[config.mk]
export PLATFORM = asap7
export DESIGN_NAME = fetch_stage_flat
export DESIGN_NICKNAME = d
export VERILOG_FILES = /design/src/rtl/fetch_stage_if.sv /design/src/rtl/fetch_stage.sv /design/src/flat_wrapper.sv
export SDC_FILE = /design/constraint.sdc
export NUM_CORES = 1
export LEC_CHECK = 0
export BUFFER_PORTS_ARGS = -buffer_cell BUFx2_ASAP7_75t_R
export CAP_MARGIN = 10
export CORE_MARGIN = 2.5
export CORE_UTILIZATION = 40
export CORNER = TC
export DETAILED_ROUTE_END_ITERATION = 6
export RECOVER_POWER = 50
export SLEW_MARGIN = 20
export SYNTH_ARGS = -nofsm -noshare
export SYNTH_HDL_FRONTEND = slang
export SYNTH_SLANG_ARGS = --single-unit
[constraint.sdc]
# times in ps, capacitances in fF
create_clock -name clk -period 500 [get_ports clk]
set_clock_uncertainty 15 [all_clocks]
set_input_delay 50 -clock clk [delete_from_list [all_inputs] [get_ports clk]]
set_output_delay 50 -clock clk [all_outputs]
set_load 5 [all_outputs]
[src/rtl/fetch_stage_if.sv]
// Instruction-memory request/response bundle between the fetch stage and imem.
interface fetch_stage_if;
  logic        req;
  logic [31:0] addr;
  logic        ready;
  logic [31:0] rdata;

  modport master (output req, output addr, input ready, input rdata);
  modport slave  (input req, input addr, output ready, output rdata);
endinterface

[src/rtl/fetch_stage.sv]
// Instruction fetch stage with IF/ID register, one-entry skid buffer,
// delayed (delay-slot) branch/jump redirect and immediate eret/exception flush.
module fetch_stage #(
  parameter logic [31:0] RESET_PC   = 32'h0000_3000,
  parameter logic [31:0] EXC_VECTOR = 32'h0000_4180
) (
  input  logic                clk,
  input  logic                reset,
  input  logic                stall,
  input  logic                Branch,
  input  logic [1:0]          Jump,
  input  logic [31:0]         PC_Beq,
  input  logic [31:0]         PC_J,
  input  logic [31:0]         PC_Jr,
  input  logic                eret,
  input  logic [31:0]         EPC,
  input  logic                exc_req,
  fetch_stage_if.master       imem,
  output logic [31:0]         instr,
  output logic [31:0]         PC4,
  output logic [31:0]         PC8,
  output logic                valid_d,
  output logic                adel
);

  typedef enum logic [1:0] {S_IDLE = 2'd0, S_FETCH = 2'd1, S_HOLD = 2'd2} state_t;

  state_t      state_q, state_d;
  logic [31:0] pc_q, pc_d;
  logic [31:0] instr_q, instr_d;
  logic [31:0] pc4_q, pc4_d;
  logic [31:0] pc8_q, pc8_d;
  logic        valid_q, valid_d_int;
  logic        adel_q, adel_d;
  logic        pend_q, pend_d;
  logic [31:0] tgt_q, tgt_d;
  logic [31:0] buf_word_q, buf_word_d;
  logic [31:0] buf_pc_q, buf_pc_d;

  // Misaligned PCs never reach memory; they "complete" instantly with a zero word.
  logic        misaligned;
  logic        complete;
  logic        flush;
  logic        capture;
  logic [31:0] cap_tgt;
  logic [31:0] fetched_word;
  logic [31:0] seq_next_pc;

  assign misaligned   = |pc_q[1:0];
  assign complete     = (state_q == S_FETCH) && (misaligned || imem.ready);
  assign flush        = exc_req | eret;
  assign capture      = valid_q && !stall && ((Jump == 2'b01) || (Jump == 2'b10) || Branch);
  assign cap_tgt      = (Jump == 2'b01) ? PC_J : (Jump == 2'b10) ? PC_Jr : PC_Beq;
  assign fetched_word = misaligned ? 32'h0 : imem.rdata;
  // A redirect seen this cycle is newer than one already pending.
  assign seq_next_pc  = capture ? cap_tgt : (pend_q ? tgt_q : pc_q + 32'd4);

  // State register
  always_ff @(posedge clk) begin
    if (!reset) state_q <= S_IDLE;
    else        state_q <= state_d;
  end

  // Next-state logic: flush always lands in FETCH
  always_comb begin
    state_d = state_q;
    if (flush) begin
      state_d = S_FETCH;
    end else begin
      case (state_q)
        S_IDLE:  state_d = S_FETCH;
        S_FETCH: if (complete && stall) state_d = S_HOLD;
        S_HOLD:  if (!stall) state_d = S_FETCH;
        default: state_d = S_IDLE;
      endcase
    end
  end

  // Memory port outputs: request only from FETCH with an aligned PC
  always_comb begin
    imem.req  = (state_q == S_FETCH) && !misaligned;
    imem.addr = pc_q;
  end

  // Datapath next values: PC, redirect bookkeeping, skid buffer, IF/ID
  always_comb begin
    pc_d        = pc_q;
    instr_d     = instr_q;
    pc4_d       = pc4_q;
    pc8_d       = pc8_q;
    valid_d_int = valid_q;
    adel_d      = adel_q;
    pend_d      = pend_q;
    tgt_d       = tgt_q;
    buf_word_d  = buf_word_q;
    buf_pc_d    = buf_pc_q;
    if (flush) begin
      pc_d        = exc_req ? EXC_VECTOR : EPC;
      instr_d     = 32'h0;
      valid_d_int = 1'b0;
      adel_d      = 1'b0;
      pend_d      = 1'b0;
    end else begin
      if (capture) begin
        tgt_d  = cap_tgt;
        pend_d = 1'b1;
      end
      case (state_q)
        S_FETCH: begin
          if (complete) begin
            pc_d   = seq_next_pc;
            pend_d = 1'b0;
            if (stall) begin
              buf_word_d = fetched_word;
              buf_pc_d   = pc_q;
            end else begin
              instr_d     = fetched_word;
              pc4_d       = pc_q + 32'd4;
              pc8_d       = pc_q + 32'd8;
              valid_d_int = 1'b1;
              adel_d      = misaligned;
            end
          end else if (!stall) begin
            instr_d     = 32'h0;
            valid_d_int = 1'b0;
            adel_d      = 1'b0;
          end
        end
        S_HOLD: begin
          if (!stall) begin
            instr_d     = buf_word_q;
            pc4_d       = buf_pc_q + 32'd4;
            pc8_d       = buf_pc_q + 32'd8;
            valid_d_int = 1'b1;
            adel_d      = |buf_pc_q[1:0];
          end
        end
        default: ;
      endcase
    end
  end

  // Datapath registers
  always_ff @(posedge clk) begin
    if (!reset) begin
      pc_q       <= RESET_PC;
      instr_q    <= 32'h0;
      pc4_q      <= 32'h0;
      pc8_q      <= 32'h0;
      valid_q    <= 1'b0;
      adel_q     <= 1'b0;
      pend_q     <= 1'b0;
      tgt_q      <= 32'h0;
      buf_word_q <= 32'h0;
      buf_pc_q   <= 32'h0;
    end else begin
      pc_q       <= pc_d;
      instr_q    <= instr_d;
      pc4_q      <= pc4_d;
      pc8_q      <= pc8_d;
      valid_q    <= valid_d_int;
      adel_q     <= adel_d;
      pend_q     <= pend_d;
      tgt_q      <= tgt_d;
      buf_word_q <= buf_word_d;
      buf_pc_q   <= buf_pc_d;
    end
  end

  assign instr   = instr_q;
  assign PC4     = pc4_q;
  assign PC8     = pc8_q;
  assign valid_d = valid_q;
  assign adel    = adel_q;

endmodule
[src/flat_wrapper.sv]
// flat-port wrapper written by rule: the top's interface ports become plain ports
module fetch_stage_flat 
#(
  parameter logic [31:0] RESET_PC   = 32'h0000_3000,
  parameter logic [31:0] EXC_VECTOR = 32'h0000_4180
)
  (clk, reset, stall, Branch, Jump, PC_Beq, PC_J, PC_Jr, eret, EPC, exc_req, instr, PC4, PC8, valid_d, adel, imem_req, imem_addr, imem_ready, imem_rdata);
  fetch_stage_if imem_i ();
  input  logic clk;
  input  logic reset;
  input  logic stall;
  input  logic Branch;
  input  logic [1:0] Jump;
  input  logic [31:0] PC_Beq;
  input  logic [31:0] PC_J;
  input  logic [31:0] PC_Jr;
  input  logic eret;
  input  logic [31:0] EPC;
  input  logic exc_req;
  output logic [31:0] instr;
  output logic [31:0] PC4;
  output logic [31:0] PC8;
  output logic valid_d;
  output logic adel;
  output wire logic [$bits(imem_i.req)-1:0] imem_req;
  output wire logic [$bits(imem_i.addr)-1:0] imem_addr;
  input wire logic [$bits(imem_i.ready)-1:0] imem_ready;
  input wire logic [$bits(imem_i.rdata)-1:0] imem_rdata;
  assign imem_req = imem_i.req;
  assign imem_addr = imem_i.addr;
  assign imem_i.ready = imem_ready;
  assign imem_i.rdata = imem_rdata;
  fetch_stage #(.RESET_PC(RESET_PC), .EXC_VECTOR(EXC_VECTOR)) u_core (.clk(clk), .reset(reset), .stall(stall), .Branch(Branch), .Jump(Jump), .PC_Beq(PC_Beq), .PC_J(PC_J), .PC_Jr(PC_Jr), .eret(eret), .EPC(EPC), .exc_req(exc_req), .imem(imem_i), .instr(instr), .PC4(PC4), .PC8(PC8), .valid_d(valid_d), .adel(adel));
endmodule
==> impl_metrics.csv, run 1 <==
group,metric,value,unit
cts,insertion_delay,84,ps
timing,rsz0062_at_grt,"no",
setup_path,cp.required,561,ps
timing,final.period_utilization,0.9318,
setup_path,reg2reg_from,"u_core.state_q[0]",
detailed_routing,route.m3.wl,2423,um
global_route,grt_pass1_vias,14235,
hold_path,whs_path_depth,3,
final_layout,nets,2075,
setup_path,reg2reg_setup_slack,34,ps
logic_synthesis,syn_area_per_cell,0.1179,um^2
die,ioPinCount,300,
cts,cts.htree.levels,1,
cts,clock_path_buffers,3,
detailed_routing,wl_m4,827,um
setup_path,cp-start-kind,"register",
detailed_routing,dr.max_layer_used,"M5",
final_layout,n_antenna_cell,0,
logic_synthesis,syn-num-nets,1881,
placement,gp_congestion,0.5690,
final_layout,area_growth,11.80,%
run_status,status,"finished clean",
detailed_routing,routed_wl,5962,um
cts,cts_tree,"done",
logic_synthesis,postSynthCellCount,1712,
global_route,grt_overflow_total,0,
global_route,grt_max_degree,113,
hold_path,worstHoldStart,"imem_rdata[24]",
logic_synthesis,ys_ff_latch,227,
hold_path,min_to,"u_core.buf_word_q[24]",
cts,numCtsBuffers,15,
logic_synthesis,synth_fa_ha_area_frac,0,
placement,dp_slack,65.33,ps
pwr,power.leakage,220.9,nW
timing,setup_viol,0,
detailed_routing,remaining_drc_errors,0,
die,num_rows,82,
placement,placement.io_buffers,299,
pwr,pwr_density_cell,5357,nW/um^2
cts,cts_sinks,227,
job,max-cap-violations,0,
detailed_routing,drt_iter0_drc,497,
detailed_routing,num_vias,16456,
logic_synthesis,synth_compound_area_frac,0.3116,
setup_path,crit_slowest_cell,"OR4x1",
logic_synthesis,syn_area,201.9,um^2
final_layout,drive_gt1_frac,0.4417,
setup_path,max_stage_delay,73,ps
logic_synthesis,yosysWarnings,1,
cts,clkTransAtPathRegs,19,ps
detailed_routing,drt-vias-per-instance,7.923,
logic_synthesis,ys_types,37,
global_route,grt_usage,0.08999,
cts,cts_root_buf,"BUFx8",
logic_synthesis,synth_top_area_frac,0.3279,
timing,min_period,465.9,ps
timing,max_freq,2146,MHz
global_route,grt_pass1_wl,8633,um
die,die_h,27.47,um
setup_path,critPathKind,"register to register",
die,dieArea,754.4,um^2
timing,finalHoldViolations,0,
placement,hpwl,4570,um
pwr,ir_drop,2.639,mV
die,die_w,27.47,um
timing,setup_ws,34.12,ps
cts,cts_resized,0,
logic_synthesis,synth.yosys.seq_area_share,0.3279,
logic_synthesis,yosysTopAreaCell,"DFFHQNx1",
setup_path,crit_path_end_kind,"register",
setup_path,crit_path_frequent_cell,"OR4x1",
setup_path,reg2reg_to,"u_core.PC8[25]",
logic_synthesis,synth_area_leaders,"DFFHQNx1 (33%), OA211x2 (12%), AO21x1 (8.5%), BUFx2 (5.4%), NAND2x1 (4.7%)",
timing,maxSlewViolCount,0,
setup_path,rr_worst_depth,7,
die,coreArea,496.2,um^2
detailed_routing,dr.pass1.iters,4,
detailed_routing,final_antenna_net_count,0,
detailed_routing,wl_per_cell,2.870,um
logic_synthesis,yosys.area_share.simple,0.2253,
setup_path,arrival,527,ps
setup_path,critical_path.max_fanout,16,
logic_synthesis,synthXorXnorAreaFrac,0.03510,
hold_path,holdCritPathClass,"primary input to register",
logic_synthesis,synth_comb_area_leader,"compound AO/OA/AOI/OAI gates",
die,start_util,0.4069,
timing,relSlewSlack,0.3159,
timing,setup_tns,0,ps
setup_path,path_cells,"INVx1 -> OR4x1 -> AO221x1 -> OR4x1 -> OR4x1 -> OR4x1 -> OA211x2",
detailed_routing,wl_m2,2478,um
cts,cts_setup_buffers,0,
timing,tightest_slew,218.9,ps
[cell families after synthesis]
| logic type | count (synthesis) |
|---|---|
| compound gates | 586 |
| flops | 227 |
| simple gates | 507 |
| buf+inv | 348 |
| xor+xnor | 44 |
[worst max-delay path by stage]
stage	start	end
floorplan	u_core.state_q[0]	u_core.PC8[25]
global placement	u_core.state_q[1]	u_core.PC8[25]
detailed placement	u_core.state_q[1]	u_core.PC8[25]
CTS	u_core.state_q[1]	u_core.PC8[25]
global route	u_core.state_q[0]	u_core.PC8[25]
finish	u_core.state_q[0]	u_core.PC8[25]
[power breakdown]
| part | internal [mW] | switching (mW) | total, mW |
|---|---|---|---|
| Sequential | 0.562 | 0.0185 | 0.580 |
| Clock | 0.207 | 0.192 | 0.399 |
| Combinational | 0.109 | 0.121 | 0.230 |
[flip-flops by register name (all words and copies together), names as in the netlist]
register and flops:
u_core.buf_pc_q 32, u_core.imem.addr 32, u_core.pend_q 1, u_core.PC8 32
u_core.PC4 30, u_core.adel 1, u_core.valid_d 1, u_core.buf_word_q 32
u_core.tgt_q 32, u_core.state_q 2, u_core.instr 32
[area by class of cell]
type,instances,area [um^2]
Fill cell,2614,270.4
Multi-Input combinational cell,1137,115.5
Sequential cell,227,66.19
Timing Repair Buffer,334,25.63
Inverter,191,8.398
Clock buffer,22,5.059
Tap cell,164,4.782
Clock inverter,2,0.1458
[critical path, delay by kind of cell, from the launching register on]
kind            cells  cell delay, ps
buf+inv             1              58
compound gates      2              87
simple gates        4             226
flops               1              68
[stage by stage]
| step | std cells | power [mW] | utilization | hold WS (ps) | area, um^2 |
|---|---|---|---|---|---|
| finish | 2077 | 1.209 | 0.4549 | 3.671 | 225.7 |
| global route | 2077 | 1.239 | 0.4549 | 1.260 | 225.7 |
| CTS | 2076 | 1.215 | 0.4542 | 2.328 | 225.3 |
| detailed placement | 2049 | 0.8262 | 0.4432 | 44.04 | 219.9 |
| global placement | 2049 | 0.8251 | 0.4432 | 43.65 | 219.9 |
| floorplan | 1712 | 0.7695 | - | 41.38 | 201.9 |
[cells in the mapped netlist (all sizes together)]
cell type  instances
AO21             196
XOR2              19
AND3              52
INV              191
OAI22              1
AO32              38
NOR2              71
OR4               42
AO221             13
DFFHQN           227
AOI22              1
NOR3               2
XNOR2             25
AO22               2
BUF              157
AOI211             8
OR3               72
OA31               3
AND5               2
AND4               2
OA21              84
OA211            205
OR5                7
OR2               65
NAND2            110
AND2              82
AOI221             3
AOI21             11
OAI21             21
[placed cells by master (no fill, tap or decap), types with 65 or more instances in the layout]
cell and n:
BUFx2 306, DFFHQNx1 227, OA211x2 205, AO21x1 195
INVx1 189, NAND2x1 109, OA21x2 84, AND2x2 82
NOR2x1 71, OR3x1 71, OR2x2 65
[what timing repair did]
| action | CTS | global route |
|---|---|---|
| endpoints found under the hold margin | 3 | 0 |
| hold buffers | 3 | 0 |
| endpoints found under the setup margin | 0 | 0 |
[layer usage]
metal / global-route usage / vias up
M7: 0 / -
M6: 0 / 0
M5: 0.02338 / 0
M4: 0.05254 / 177
M3: 0.1527 / 1091
M2: 0.2148 / 8855
M1: - / 6333
(Power assumes the default switching activity.)
==> run 2, diff against run 1 <==
--- a/config.mk
+++ b/config.mk
@@ -13,2 +13,3 @@
 export DETAILED_ROUTE_END_ITERATION = 6
+export GPL_TIMING_DRIVEN = 0
 export RECOVER_POWER = 50
==> constraint.sdc (replaced) <==
# times in ps, capacitances in fF
create_clock -name clk -period 500 [get_ports clk]
set_clock_uncertainty 15 [all_clocks]
set_input_delay 0 -clock clk [delete_from_list [all_inputs] [get_ports clk]]
set_output_delay 0 -clock clk [all_outputs]
set_load 5 [all_outputs]
==> run 2 against run 1 <==
Effect of this change:
- count of clock-buffer cells in the layout down 1
- clock power up 5.5%
- sequential cell count unchanged
- worst hold slack worse by 1.0 ps
- critical path depth up 4
- register-to-register slack better by 5 ps
- design area up 15%
- setup slack better by 4.9 ps
- non-clock buffer count up 478
- utilization up 6.8 points
- largest cell class unchanged
- largest power group unchanged
- highest routed layer unchanged
==> impl_metrics.csv, run 2 (same netlist as run 1, synthesis figures left out) <==
group,metric,value,unit
setup_path,reg2reg_to,"u_core.imem.addr[30]",
detailed_routing,routed_wl,6872,um
detailed_routing,drt_iter0_drc,478,
job,max-cap-violations,0,
die,die_h,27.47,um
setup_path,reg2reg_from,"u_core.state_q[0]",
timing,maxSlewViolCount,0,
final_layout,layout_common_cells,"BUFx2 (809), DFFHQNx1 (227), OA211x2 (205), AO21x1 (196), INVx1 (191)",
timing,tightest_slew,97.86,ps
setup_path,reg2reg_setup_slack,39,ps
pwr,p_switching,0.3533,mW
die,dieArea,754.4,um^2
setup_path,cp.required,554,ps
timing,min_period,461.0,ps
die,num_rows,82,
cts,cts_setup_buffers,0,
detailed_routing,remaining_drc_errors,0,
timing,rsz0062_at_grt,"no",
setup_path,critical_path.max_fanout,10,
setup_path,max_stage_delay,78,ps
setup_path,path_cells,"INVx1 -> OA211x2 -> BUFx2 -> NOR2x1 -> BUFx2 -> AOI21x1 -> BUFx2 -> OA211x2 -> AO21x1 -> AOI221x1 -> BUFx2",
hold_path,min_to,"u_core.imem.addr[5]",
hold_path,worstHoldStart,"EPC[5]",
timing,relSlewSlack,0.6942,
setup_path,cp-start-kind,"register",
timing,final.period_utilization,0.9219,
die,coreArea,496.2,um^2
cts,cts.htree.levels,1,
global_route,grt_overflow_total,0,
pwr,pwr_density_cell,4958,nW/um^2
placement,hpwl,5501,um
cts,numCtsBuffers,14,
detailed_routing,drt-vias-per-instance,7.407,
hold_path,whs_path_depth,6,
detailed_routing,dr.pass1.iters,5,
detailed_routing,wl_per_cell,2.692,um
global_route,grt_pass1_wl,9917,um
cts,clock_path_buffers,3,
final_layout,layout_commonest_cell,"BUFx2",
setup_path,crit_slowest_cell,"DFFHQNx1",
pwr,combinationalPowerShare,0.227,
final_layout,fillers,2734,
final_layout,n_antenna_cell,0,
pwr,switching_share,0.2744,
placement,post_dp_cell_area,228.3,um^2
cts,postCtsHoldBufs,358,
die,ioPinCount,300,
pwr,internal_power,0.9341,mW
final_layout,area_growth,28.63,%
final_layout,nets,2552,
setup_path,arrival,515,ps
timing,setup_viol,0,
cts,insertion_delay,85,ps
cts,clkTransAtPathRegs,16,ps
cts,cts_tree,"done",
pwr,sequentialPowerShare,0.447,
setup_path,critPathKind,"register to register",
setup_path,crit_path_end_kind,"register",
pwr,power.leakage,261.2,nW
placement,placement.io_buffers,297,
run_status,status,"finished clean",
global_route,grt_pass1_vias,16765,
cts,cts_root_buf,"BUFx8",
final_layout,drive_gt1_frac,0.5517,
setup_path,rr_worst_depth,11,
cts,cts_sinks,227,
timing,setup_tns,0,ps
detailed_routing,num_vias,18911,
cts,cts_resized,0,
placement,gp_congestion,0.5871,
timing,hold_ws,2.674,ps
timing,max_freq,2169,MHz
pwr,clkPwrFrac,0.327,
hold_path,holdCritPathClass,"primary input to register",
timing,finalHoldViolations,0,
setup_path,crit_family,"buffers and inverters",
die,start_util,0.4069,
global_route,grt_max_degree,24,
setup_path,crit_path_frequent_cell,"BUFx2",
detailed_routing,final_antenna_net_count,0,
setup_path,critPathBufInv,5,
pwr,ir_drop,2.817,mV
die,die_w,27.47,um
final_layout,final_area,259.7,um^2
global_route,grt_usage,0.1040,
==> run 2: cell count changes in the layout (fill, tap and decap cells not counted), moves of 2 or more <==
cell	previous run	this run
BUFx4f	4	2
INVx1	189	191
INVx3	3	0
BUFx6f	8	2
BUFx2	306	809
BUFx3	21	3
==> run 2: worst max path at each step <==
stage / start / end / slack, ps / depth (start not counted)
floorplan: u_core.state_q[0] / u_core.PC8[25] / 109 / 9
global placement: u_core.state_q[0] / u_core.PC8[29] / 77 / 9
detailed placement: u_core.state_q[0] / u_core.PC8[28] / 74 / 9
CTS: u_core.state_q[0] / u_core.imem.addr[30] / 62 / 11
global route: u_core.state_q[0] / u_core.imem.addr[18] / 23 / 11
finish: u_core.state_q[0] / u_core.imem.addr[30] / 39 / 11
==> run 2: power groups by stage <==
stage / clock network [mW] / logic (mW) / registers, mW
global route: 0.436 / 0.304 / 0.575
CTS: 0.422 / 0.291 / 0.576
floorplan: 0 / 0.179 / 0.590
global placement: 0 / 0.246 / 0.593
detailed placement: 0 / 0.248 / 0.593
finish: 0.421 / 0.292 / 0.575
==> run 2: cell type report <==
type                            instances  area (um^2)  share of cell area
Sequential cell                       227        66.19              0.2549
Inverter                              191        8.354             0.03217
Clock inverter                          1       0.1021           0.0003930
Clock buffer                           21        5.395             0.02077
Tap cell                              164        4.782             0.01841
Buffer                                157        11.63             0.04480
Multi-Input combinational cell       1137        115.5              0.4447
Timing Repair Buffer                  655        47.75              0.1839
==> run 2: metrics by stage <==
step / util / instances / power (mW) / setup WS, ps
after global placement: 0.4602 / 2173 / 0.8397 / 76.64
after global routing: 0.5234 / 2553 / 1.315 / 22.51
after floorplan: - / 1712 / 0.7695 / 108.9
after detailed placement: 0.4602 / 2173 / 0.8411 / 73.55
final: 0.5234 / 2553 / 1.288 / 39.04
after CTS: 0.5239 / 2553 / 1.289 / 62.04
==> run 2: routing by layer <==
| metal | up-vias | track usage | wire, um |
|---|---|---|---|
| M7 | - | 0 | 0 |
| M6 | 0 | 0 | 0 |
| M5 | 0 | 0.02285 | 232 |
| M4 | 174 | 0.04874 | 871 |
| M3 | 1308 | 0.2030 | 3109 |
| M2 | 10144 | 0.2316 | 2658 |
| M1 | 7285 | - | - |
==> run 2: worst register-to-register path, stage by stage (launching register included) <==
cell	delay (ps)
DFFHQNx1	78
INVx1	42
OA211x2	50
BUFx2	33
NOR2x1	41
BUFx2	51
AOI21x1	16
BUFx2	21
OA211x2	37
AO21x1	24
AOI221x1	15
BUFx2	24
==> run 3, diff against run 2 <==
ABC_AREA = 1   (was unset)
==> run 3 against run 2 <==
Effect of this change:
- design area increased by 9.3%
- via count up 5.6%
- worst hold slack got worse by 1.7 ps
- global-route usage up 0.18 points
- critical path depth decreased by 1
- clock power is 7.6% higher
- utilization grew 1.1 points
- first-iteration DRC count shrank 4.0%
- non-clock buffer count grew 99
- critical path type unchanged
- largest cell class unchanged
==> impl_metrics.csv, run 3 <==
group,metric,value,unit
run_status,status,"finished clean",
cts,numCtsBuffers,15,
setup_path,critPathKind,"register to register",
final_layout,layout_commonest_cell,"BUFx2",
final_layout,fillers,2894,
timing,final.period_utilization,0.9191,
global_route,grt_usage,0.1058,
setup_path,path_cells,"INVx3 -> NAND2x1 -> BUFx2 -> BUFx6f -> NAND2x2 -> NAND3x2 -> INVx1 -> BUFx2 -> BUFx6f -> AOI21x1",
final_layout,drive_gt1_frac,0.4906,
cts,cts.htree.levels,1,
detailed_routing,wl_m4,993,um
detailed_routing,drt-vias-per-instance,7.085,
cts,insertion_delay,84,ps
global_route,grt_pass1_wl,10670,um
setup_path,critical_path.max_fanout,10,
final_layout,regArea,66.19,um^2
logic_synthesis,synth.yosys.seq_area_share,0.3059,
global_route,grt_pass1_vias,18464,
cts,clock_path_buffers,3,
setup_path,crit_slowest_cell,"DFFHQNx1",
hold_path,holdCritPathClass,"primary input to register",
setup_path,arrival,512,ps
logic_synthesis,synthFlopType,"DFFHQNx1",
die,die_w,28.26,um
setup_path,cp.required,552,ps
logic_synthesis,syn_area,216.4,um^2
pwr,ir_drop,2.228,mV
detailed_routing,dr.pass1.iters,5,
die,ioPinCount,300,
die,start_util,0.4070,
die,coreArea,531.7,um^2
setup_path,max_stage_delay,69,ps
logic_synthesis,ys_types,38,
logic_synthesis,synth_top_area_frac,0.3059,
logic_synthesis,postSynthCellCount,1847,
job,max-cap-violations,0,
cts,clkTransAtPathRegs,16,ps
detailed_routing,final_antenna_net_count,0,
detailed_routing,wl_per_cell,2.580,um
die,num_rows,85,
logic_synthesis,async_flop_share,0,
die,dieArea,798.5,um^2
final_layout,nets,2810,
setup_path,crit_path_end_kind,"register",
cts,cts_root_buf,"BUFx8",
timing,tightest_slew,90.98,ps
placement,hpwl,5735,um
detailed_routing,routed_wl,7270,um
detailed_routing,route.m3.wl,3322,um
logic_synthesis,synth_common_cells,"INVx1 (257), DFFHQNx1 (227), OA21x2 (205), NAND2x1 (167), AO21x1 (153)",
final_layout,multi_input_area,127.6,um^2
detailed_routing,drt_iter0_drc,459,
logic_synthesis,yosysTopAreaCell,"DFFHQNx1",
setup_path,cp-start-kind,"register",
timing,maxSlewViolCount,0,
die,die_h,28.26,um
global_route,grt_max_degree,22,
timing,max_freq,2176,MHz
placement,placement.io_buffers,297,
placement,post_dp_cell_area,243.0,um^2
timing,relSlewSlack,0.7157,
timing,hold_ws,0.9800,ps
logic_synthesis,syn_area_per_cell,0.1171,um^2
detailed_routing,num_vias,19966,
timing,rsz0062_at_grt,"no",
cts,cts_sinks,227,
timing,min_period,459.5,ps
final_layout,n_antenna_cell,0,
cts,cts_resized,0,
timing,setup_viol,0,
logic_synthesis,yosysMostFrequentCell,"INVx1",
setup_path,critPathBufInv,6,
final_layout,area_growth,31.20,%
logic_synthesis,syn-num-nets,2016,
global_route,grt_overflow_total,0,
final_layout,final_area,283.9,um^2
cts,cts_tree,"done",
logic_synthesis,yosysWarnings,1,
detailed_routing,remaining_drc_errors,0,
pwr,power,1.349,mW
placement,gp_congestion,0.5908,
final_layout,post-route-util,0.5339,
detailed_routing,wl_m2,2691,um
logic_synthesis,synth_area_leaders,"DFFHQNx1 (31%), OA21x2 (9.7%), NAND2x1 (6.8%), AO21x1 (6.2%), AOI21x1 (5.6%)",
final_layout,layout_common_cells,"BUFx2 (892), INVx1 (262), DFFHQNx1 (227), OA21x2 (205), NAND2x1 (168)",
logic_synthesis,ys_ff_latch,227,
setup_path,crit_family,"buffers and inverters",
pwr,power.leakage,275.3,nW
timing,setup_tns,0,ps
pwr,pwr_density_cell,4751,nW/um^2
timing,finalHoldViolations,0,
## run 3: changes by cell type in the layout (fill, tap and decap cells not counted), moves of 71 or more
cell	before	now
INVx1	191	262
OA211x2	205	38
AOI21x1	11	103
OA21x2	84	205
BUFx2	809	892
## run 3: cells by family (layout without fill, tap and decap cells)
group,count (synthesis),count (layout),synth area share
AO/OA/AOI/OAI,678,678,0.3449
AND/OR/NAND/NOR,508,508,0.2191
buffers and inverters,399,1200,0.1041
XOR/XNOR,35,35,0.02594
flip-flops,227,227,0.3059
## run 3: cell type report
type                       count  share of cell area
tap                          170             0.01746
multi-input combinational   1221              0.4495
timing repair buffer         777              0.1995
clock buffer                  24             0.02167
sequential                   227              0.2332
buffer                       134             0.03765
inverter                     265             0.04104
## run 3: metal layers
metal	vias up	global-route usage	share of wire
M7	-	0	0
M6	2	0	0
M5	2	0.02293	0.036
M4	198	0.04987	0.14
M3	1308	0.2108	0.46
M2	10691	0.2306	0.37
M1	7765	-	-
## run 3: worst paths after layout
kind / startpoint / endpoint / slack (ps) / cells past startpoint
min reg2reg: u_core.imem.addr[0] / u_core.buf_pc_q[0] / 40 / 1
min: PC_J[22] / u_core.tgt_q[22] / 1 / 7
max reg2reg: u_core.state_q[1] / u_core.PC8[14] / 40 / 10
max: u_core.state_q[1] / u_core.PC8[14] / 40 / 10
## run 3: through the flow
step | worst slack, ps | instances
final | 40.46 | 2818
after global routing | 24.27 | 2818
after CTS | 96.51 | 2807
after detailed placement | 103.2 | 2314
after global placement | 102.2 | 2314
after floorplan | 153.7 | 1847
## run 3: power breakdown
group | switching [mW] | internal (mW)
logic | 0.168 | 0.154
registers | 0.0128 | 0.560
clock network | 0.198 | 0.255
total | 0.379 | 0.969
## run 3: worst reg2reg max path, stage by stage, from the launching register on
cell,delay [ps]
DFFHQNx1,69
INVx3,17
NAND2x1,45
BUFx2,61
BUFx6f,36
NAND2x2,19
NAND3x2,31
INVx1,45
BUFx2,55
BUFx6f,38
AOI21x1,16
## run 3: what timing repair did
action / in CTS / in global routing
setup buffers: 0 / 0
hold endpoints to repair: 154 / 6
hold buffers: 469 / 11
